## config.mk

```make
export PLATFORM = ihp-sg13g2
export DESIGN_NAME = ecap5_dwbgpio
export DESIGN_NICKNAME = d
export VERILOG_FILES = /design/src/rtl/ecap5_dwbgpio.sv
export SDC_FILE = /design/constraint.sdc
export NUM_CORES = 1
export LEC_CHECK = 0
export ABC_AREA = 1
export BUFFER_PORTS_ARGS = -buffer_cell sg13g2_buf_2
export CORE_MARGIN = 22
export CORE_UTILIZATION = 50
export DETAILED_ROUTE_END_ITERATION = 16
export PLACE_DENSITY = 0.89
export REMOVE_ABC_BUFFERS = 1
export SYNTH_ARGS = -nofsm -noshare
export SYNTH_HDL_FRONTEND = slang
export SYNTH_SLANG_ARGS = --single-unit
```

## constraint.sdc

```tcl
create_clock -name clk_i -period 1.8 [get_ports clk_i]
set_input_delay 0.36 -clock clk_i [delete_from_list [all_inputs] [get_ports clk_i]]
set_output_delay 0.36 -clock clk_i [all_outputs]
set_load 0.01 [all_outputs]
```

## src/rtl/ecap5_dwbgpio.sv

```systemverilog
// ecap5_dwbgpio: Wishbone pipelined GPIO slave.
// Provides a writable output register, synchronised and debounced inputs, and
// sticky rising-edge flags with write-one-to-clear.
// Optional feature: define ECAP5_DWBGPIO_IRQ_EN to add the IRQEN register
// (offset 0x10) and the registered irq_o output.
module ecap5_dwbgpio #(
    parameter int NB_OUT          = 2,
    parameter int NB_IN           = 2,
    parameter int DEBOUNCE_CYCLES = 50000
) (
    input  logic              clk_i,
    input  logic              rst_i,
    input  logic [31:0]       wb_adr_i,
    input  logic [31:0]       wb_dat_i,
    output logic [31:0]       wb_dat_o,
    input  logic [3:0]        wb_sel_i,
    input  logic              wb_we_i,
    input  logic              wb_stb_i,
    output logic              wb_ack_o,
    input  logic              wb_cyc_i,
    output logic              wb_stall_o,
    output logic [NB_OUT-1:0] gpio_o,
`ifdef ECAP5_DWBGPIO_IRQ_EN
    output logic              irq_o,
`endif
    input  logic [NB_IN-1:0]  gpio_i
);

    localparam logic [2:0]  REG_OUT   = 3'd0;
    localparam logic [2:0]  REG_IN    = 3'd1;
    localparam logic [2:0]  REG_EDGE  = 3'd2;
    localparam logic [2:0]  REG_INFO  = 3'd3;
`ifdef ECAP5_DWBGPIO_IRQ_EN
    localparam logic [2:0]  REG_IRQEN = 3'd4;
`endif
    // The counter only ever counts up to this value, so it cannot wrap.
    localparam logic [19:0] DB_LAST   = 20'(DEBOUNCE_CYCLES - 1);

    logic              accept, wr;
    logic [2:0]        reg_idx;
    logic [31:0]       lane_mask, wr_bits, rd_data;

    logic              ack_q, ack_d;
    logic [31:0]       dat_q, dat_d;
    logic [NB_OUT-1:0] out_q, out_d;

    logic [NB_IN-1:0]        sync1_q, sync2_q;
    logic [NB_IN-1:0]        in_q, in_d, in_prev_q, rise;
    logic [NB_IN-1:0]        edge_q, edge_d;
    logic [NB_IN-1:0][19:0]  cnt_q, cnt_d;

`ifdef ECAP5_DWBGPIO_IRQ_EN
    logic [NB_IN-1:0]  irqen_q, irqen_d;
    logic              irq_q, irq_d;
`endif

    // No wait states: every strobed cycle inside a bus cycle is a transfer.
    assign accept    = wb_cyc_i & wb_stb_i;
    assign wr        = accept & wb_we_i;
    assign reg_idx   = wb_adr_i[4:2];
    assign lane_mask = {{8{wb_sel_i[3]}}, {8{wb_sel_i[2]}}, {8{wb_sel_i[1]}}, {8{wb_sel_i[0]}}};
    assign wr_bits   = wb_dat_i & lane_mask;

    // Address bits outside the register window and data bits above the
    // implemented register widths are intentionally ignored.
    logic unused_ok;
    assign unused_ok = ^{wb_adr_i[31:5], wb_adr_i[1:0], wr_bits};

    // Read mux over the current register values; unmapped offsets return 0.
    always_comb begin
        rd_data = '0;
        case (reg_idx)
            REG_OUT:   rd_data[NB_OUT-1:0] = out_q;
            REG_IN:    rd_data[NB_IN-1:0]  = in_q;
            REG_EDGE:  rd_data[NB_IN-1:0]  = edge_q;
            REG_INFO:  rd_data[15:0]       = {8'(NB_IN), 8'(NB_OUT)};
`ifdef ECAP5_DWBGPIO_IRQ_EN
            REG_IRQEN: rd_data[NB_IN-1:0]  = irqen_q;
`endif
            default:   rd_data = '0;
        endcase
    end

    // Bus response and writable registers; byte lanes gate every write.
    always_comb begin
        ack_d = accept;
        dat_d = (accept && !wb_we_i) ? rd_data : '0;
        out_d = out_q;
        if (wr && reg_idx == REG_OUT)
            out_d = (out_q & ~lane_mask[NB_OUT-1:0]) | wr_bits[NB_OUT-1:0];
`ifdef ECAP5_DWBGPIO_IRQ_EN
        irqen_d = irqen_q;
        if (wr && reg_idx == REG_IRQEN)
            irqen_d = (irqen_q & ~lane_mask[NB_IN-1:0]) | wr_bits[NB_IN-1:0];
        irq_d = |(edge_q & irqen_q);
`endif
    end

    // Per-bit debounce: IN follows the synchronised pin only after it has
    // disagreed with IN for DEBOUNCE_CYCLES consecutive cycles.
    always_comb begin
        in_d  = in_q;
        cnt_d = cnt_q;
        for (int i = 0; i < NB_IN; i++) begin
            if (sync2_q[i] == in_q[i]) begin
                cnt_d[i] = '0;
            end else if (cnt_q[i] == DB_LAST) begin
                in_d[i]  = sync2_q[i];
                cnt_d[i] = '0;
            end else begin
                cnt_d[i] = cnt_q[i] + 20'd1;
            end
        end
    end

    // Sticky rise flags; a new rise takes priority over a same-cycle clear.
    always_comb begin
        rise   = in_q & ~in_prev_q;
        edge_d = edge_q;
        if (wr && reg_idx == REG_EDGE)
            edge_d = edge_q & ~wr_bits[NB_IN-1:0];
        edge_d = edge_d | rise;
    end

    // Bus-side state.
    always_ff @(posedge clk_i or negedge rst_i) begin
        if (!rst_i) begin
            ack_q   <= 1'b0;
            dat_q   <= '0;
            out_q   <= '0;
`ifdef ECAP5_DWBGPIO_IRQ_EN
            irqen_q <= '0;
            irq_q   <= 1'b0;
`endif
        end else begin
            ack_q   <= ack_d;
            dat_q   <= dat_d;
            out_q   <= out_d;
`ifdef ECAP5_DWBGPIO_IRQ_EN
            irqen_q <= irqen_d;
            irq_q   <= irq_d;
`endif
        end
    end

    // Input path: synchroniser, debounce counters, IN and edge flags.
    always_ff @(posedge clk_i or negedge rst_i) begin
        if (!rst_i) begin
            sync1_q   <= '0;
            sync2_q   <= '0;
            cnt_q     <= '0;
            in_q      <= '0;
            in_prev_q <= '0;
            edge_q    <= '0;
        end else begin
            sync1_q   <= gpio_i;
            sync2_q   <= sync1_q;
            cnt_q     <= cnt_d;
            in_q      <= in_d;
            in_prev_q <= in_q;
            edge_q    <= edge_d;
        end
    end

    assign wb_ack_o   = ack_q;
    assign wb_dat_o   = dat_q;
    assign wb_stall_o = 1'b0;
    assign gpio_o     = out_q;
`ifdef ECAP5_DWBGPIO_IRQ_EN
    assign irq_o      = irq_q;
`endif

endmodule
```

==> reports/summary.log <==
[yosys] combinational family with the most area after synthesis simple AND/OR/NAND/NOR gates
[setup_path] worst path buffer plus inverter count 0
[power] LEAKAGE 277 nW
[setup_path] Critical Path Sink cnt_q[36]
[floorplanning] Die X 141 um
[yosys] xor/xnor share of the synthesized area 0.623%
[setup_path] arrival time at the worst endpoint 1720 ps
[yosys] share of the synthesized area in the top cell type 58.9%
[yosys] cell area after synthesis 4660 sq um
[timing] max-slew violations 0
[timing] f_max 615 MHz
[yosys] multiplexer area fraction after synthesis 0.779%
[min_path] worst hold path cell count 0
[global_route] via count of the first global-routing pass 1824
[clock_network] clk buf depth 2
[timing] relative max-transition margin 90.1%
[cells_and_area] Finished Core Util 55.4%
[timing] final critical delay including setup and external delays 1630 ps
[yosys] number of instances in the synthesized netlist 289
[setup_path] endpoint of the most critical register-to-register path cnt_q[36]
[global_route] number of antenna violations at the first check in global routing 0
[floorplanning] initial core utilization 51.4%
[timing] share of the clock period used by the worst path after layout 90.4%
[cells_and_area] # diodes 0
[floorplanning] Ports 111
[cells_and_area] net count reported at finish 403
[timing] max-fanout violation count 0
[yosys] Synth cell types 21
[drt] Total Routed Length 7.16 mm
[yosys] Synth area leaders dfrbpq_1, nor3_1, nor2_1
[setup_path] critical-path cell with the highest stage delay nand4_1
[yosys] count of warnings emitted by yosys 1
[place] # port buffers 18
[floorplanning] Floorplan Core Area 9070 sq um
[setup_path] delay-heaviest family, CP simple AND/OR/NAND/NOR gates
[yosys] Simple-Gate Fraction of Synth Area 28.1%
[timing] final count of negative-setup-slack endpoints 0
[timing] unrepaired setup endpoints after global routing no
[setup_path] largest driver fanout on the critical path 4
[global_route] Remaining Overflow, GRT 0
[timing] hold slack 202 ps
[run] Max Cap Violations 0
[cells_and_area] Layout area overhead 7.86%
[setup_path] origin of the critical flop-to-flop path cnt_q[20]
[setup_path] kind of critical path flip-flop to flip-flop
[setup_path] data required time of the critical path 1900 ps
[status] status complete, no violations
[power] Power per Cell Area 439 nW/um^2
[global_route] wire length of the first global-routing pass 11.1 mm
[cells_and_area] Layout Cell Area excl Fill 5030 sq um
[timing] final count of hold timing violations 0
[min_path] Hold/Removal Path Class flip-flop to flip-flop
[power] Total Power Consumption 2.21 mW
[clock_network] clock slew seen by the registers of the worst setup and hold paths 50 ps
[clock_network] cts-stage hold buffer count 0
[drt] final routed wire length divided by cell count 22.0 um
[floorplanning] num rows 25
[cells_and_area] share of final-layout standard cells stronger than drive strength 1 10.4%
[setup_path] total number of cells along the worst setup path 9
[yosys] compound-gate portion of the synthesized area 2.37%
[timing] summed negative setup slack over all endpoints 0 ps
[timing] transition at the pin with the smallest max-transition slack 247 ps
[drt] number of DRC violations after detailed-routing iteration 0 94
[clock_network] H-tree depth reported by CTS 3
[place] cell area reported after detailed placement 4900 sq um
[power] IR drop worst, VDD 2.08 mV
[floorplanning] Tapcell Cnt 0
[yosys] dominant cell type by area after synthesis dfrbpq_1
[global_route] gr usage total 5.10%
[setup_path] biggest cell delay along the critical path 240 ps
[global_route] maximum number of pins on one net before global-route repair 9
[clock_network] clock tree from TritonCTS done
[yosys] Synth Register Bits 56
[clock_network] Clk Latency, worst-skew pair 230 ps
[clock_network] Sinks on Clock Net 56
[drt] post-route ant nets 0
[floorplanning] area enclosed by the die boundary 19800 sq um
[place] DPL Wire Length 5.83 mm
[setup_path] kind of end point of the critical path flip-flop
[setup_path] launch point of the critical path cnt_q[20]
[yosys] post-synthesis area per instance 16.1 sq um
[clock_network] cts repair resizes 0
[clock_network] TritonCTS buffer count 9
[drt] remaining routing DRC violations 0
[drt] via count 1860
[timing] worst clock skew 2.92 ps
[setup_path] register-to-register setup slack 170 ps
[drt] routed via count divided by cell count 5.71
[setup_path] cell count of the worst reg-to-reg path 9
[drt] first-pass iteration count of the detailed router 4
[place] RePlAce Congestion 0.523
[setup_path] nature of the critical path startpoint flip-flop
[clock_network] root buffer selected by CTS buf_4
[floorplanning] chip height 141 um
[clock_network] post-CTS setup buffer count 0
[yosys] part of the Yosys area used for sequential elements 58.9%
[setup_path] chain of cells forming the critical path nand2_2 > nor3_2 > nand4_1 > nor3_2 > nand4_1 > nor3_1 > and2_1 > nor2_1 > nor3_1
[through the flow]
stage,instances,setup slack (ps)
floorplan,286,344
global placement,317,292
detailed placement,317,200
CTS,326,178
global route,326,66.1
finish,326,174
[final cells by class]
type | count | area (sq um)
Clock buffer | 9 | 131
Fill cell | 471 | 4040
Sequential cell | 56 | 2740
Tie cell | 30 | 218
Timing Repair Buffer | 31 | 258
Multi-Input combinational cell | 165 | 1490
Inverter | 35 | 191
[per-layer routing]
layer | global-route usage [%] | up-vias | wire length [um]
Metal5 | 0 | - | 0
Metal4 | 0.0954 | 0 | 209
Metal3 | 7.45 | 32 | 2750
Metal2 | 13.7 | 825 | 4190
Metal1 | - | 1003 | -
[power breakdown]
group          switching, mW  internal [mW]
clock                  0.229          0.184
combinational         0.0602         0.0243
sequential           0.00921           1.70
total                  0.299           1.91
[synthesized netlist by cell type, drive strengths merged]
library cell  count
dfrbpq           56
nor2             46
nor3             44
inv              35
buf              32
nand2            27
nand4             9
nor4              7
o21ai             7
nand3             5
and2              4
nand2b            3
nor2b             3
a21oi             2
a221oi            2
and3              2
mux2              2
xor2              2
tielo             1
[flip-flops by register name, summed over array words and instances, names as in the netlist]
register	cells
sync2_q	2
wb_dat_o	3
gpio_o	2
wb_ack_o	1
edge_q	2
in_prev_q	2
sync1_q	2
in_q	2
cnt_q	40
[cell usage in the layout (no fill, tap or decap), types with 3 or more instances in the layout]
cell / Yosys / layout
dfrbpq_1: 56 / 56
nor2_1: 46 / 46
nor3_1: 38 / 38
inv_1: 35 / 35
tielo: 1 / 30
nand2_1: 26 / 26
buf_2: 0 / 18
buf_1: 32 / 13
nand4_1: 9 / 9
buf_4: 0 / 9
o21ai_1: 7 / 7
nor4_1: 7 / 7
nor3_2: 6 / 6
nand3_1: 5 / 5
and2_1: 4 / 4
nand2b_1: 3 / 3
nor2b_1: 3 / 3
[logic make-up after synthesis]
kind of cell | count (synthesis)
compound gates | 11
xor+xnor | 2
buf+inv | 67
flops | 56
mux | 2
other cells | 1
simple gates | 150
[worst min path at each step]
stage,from,endpoint,slack [ps]
detailed placement,sync1_q[0],sync2_q[0],190
floorplan,sync1_q[0],sync2_q[0],180
finish,sync1_q[0],sync2_q[0],200
CTS,gpio_i[1],sync1_q[1],200
global route,gpio_i[0],sync1_q[0],180
global placement,sync1_q[0],sync2_q[0],180
Power figures use the tool's default switching activity.
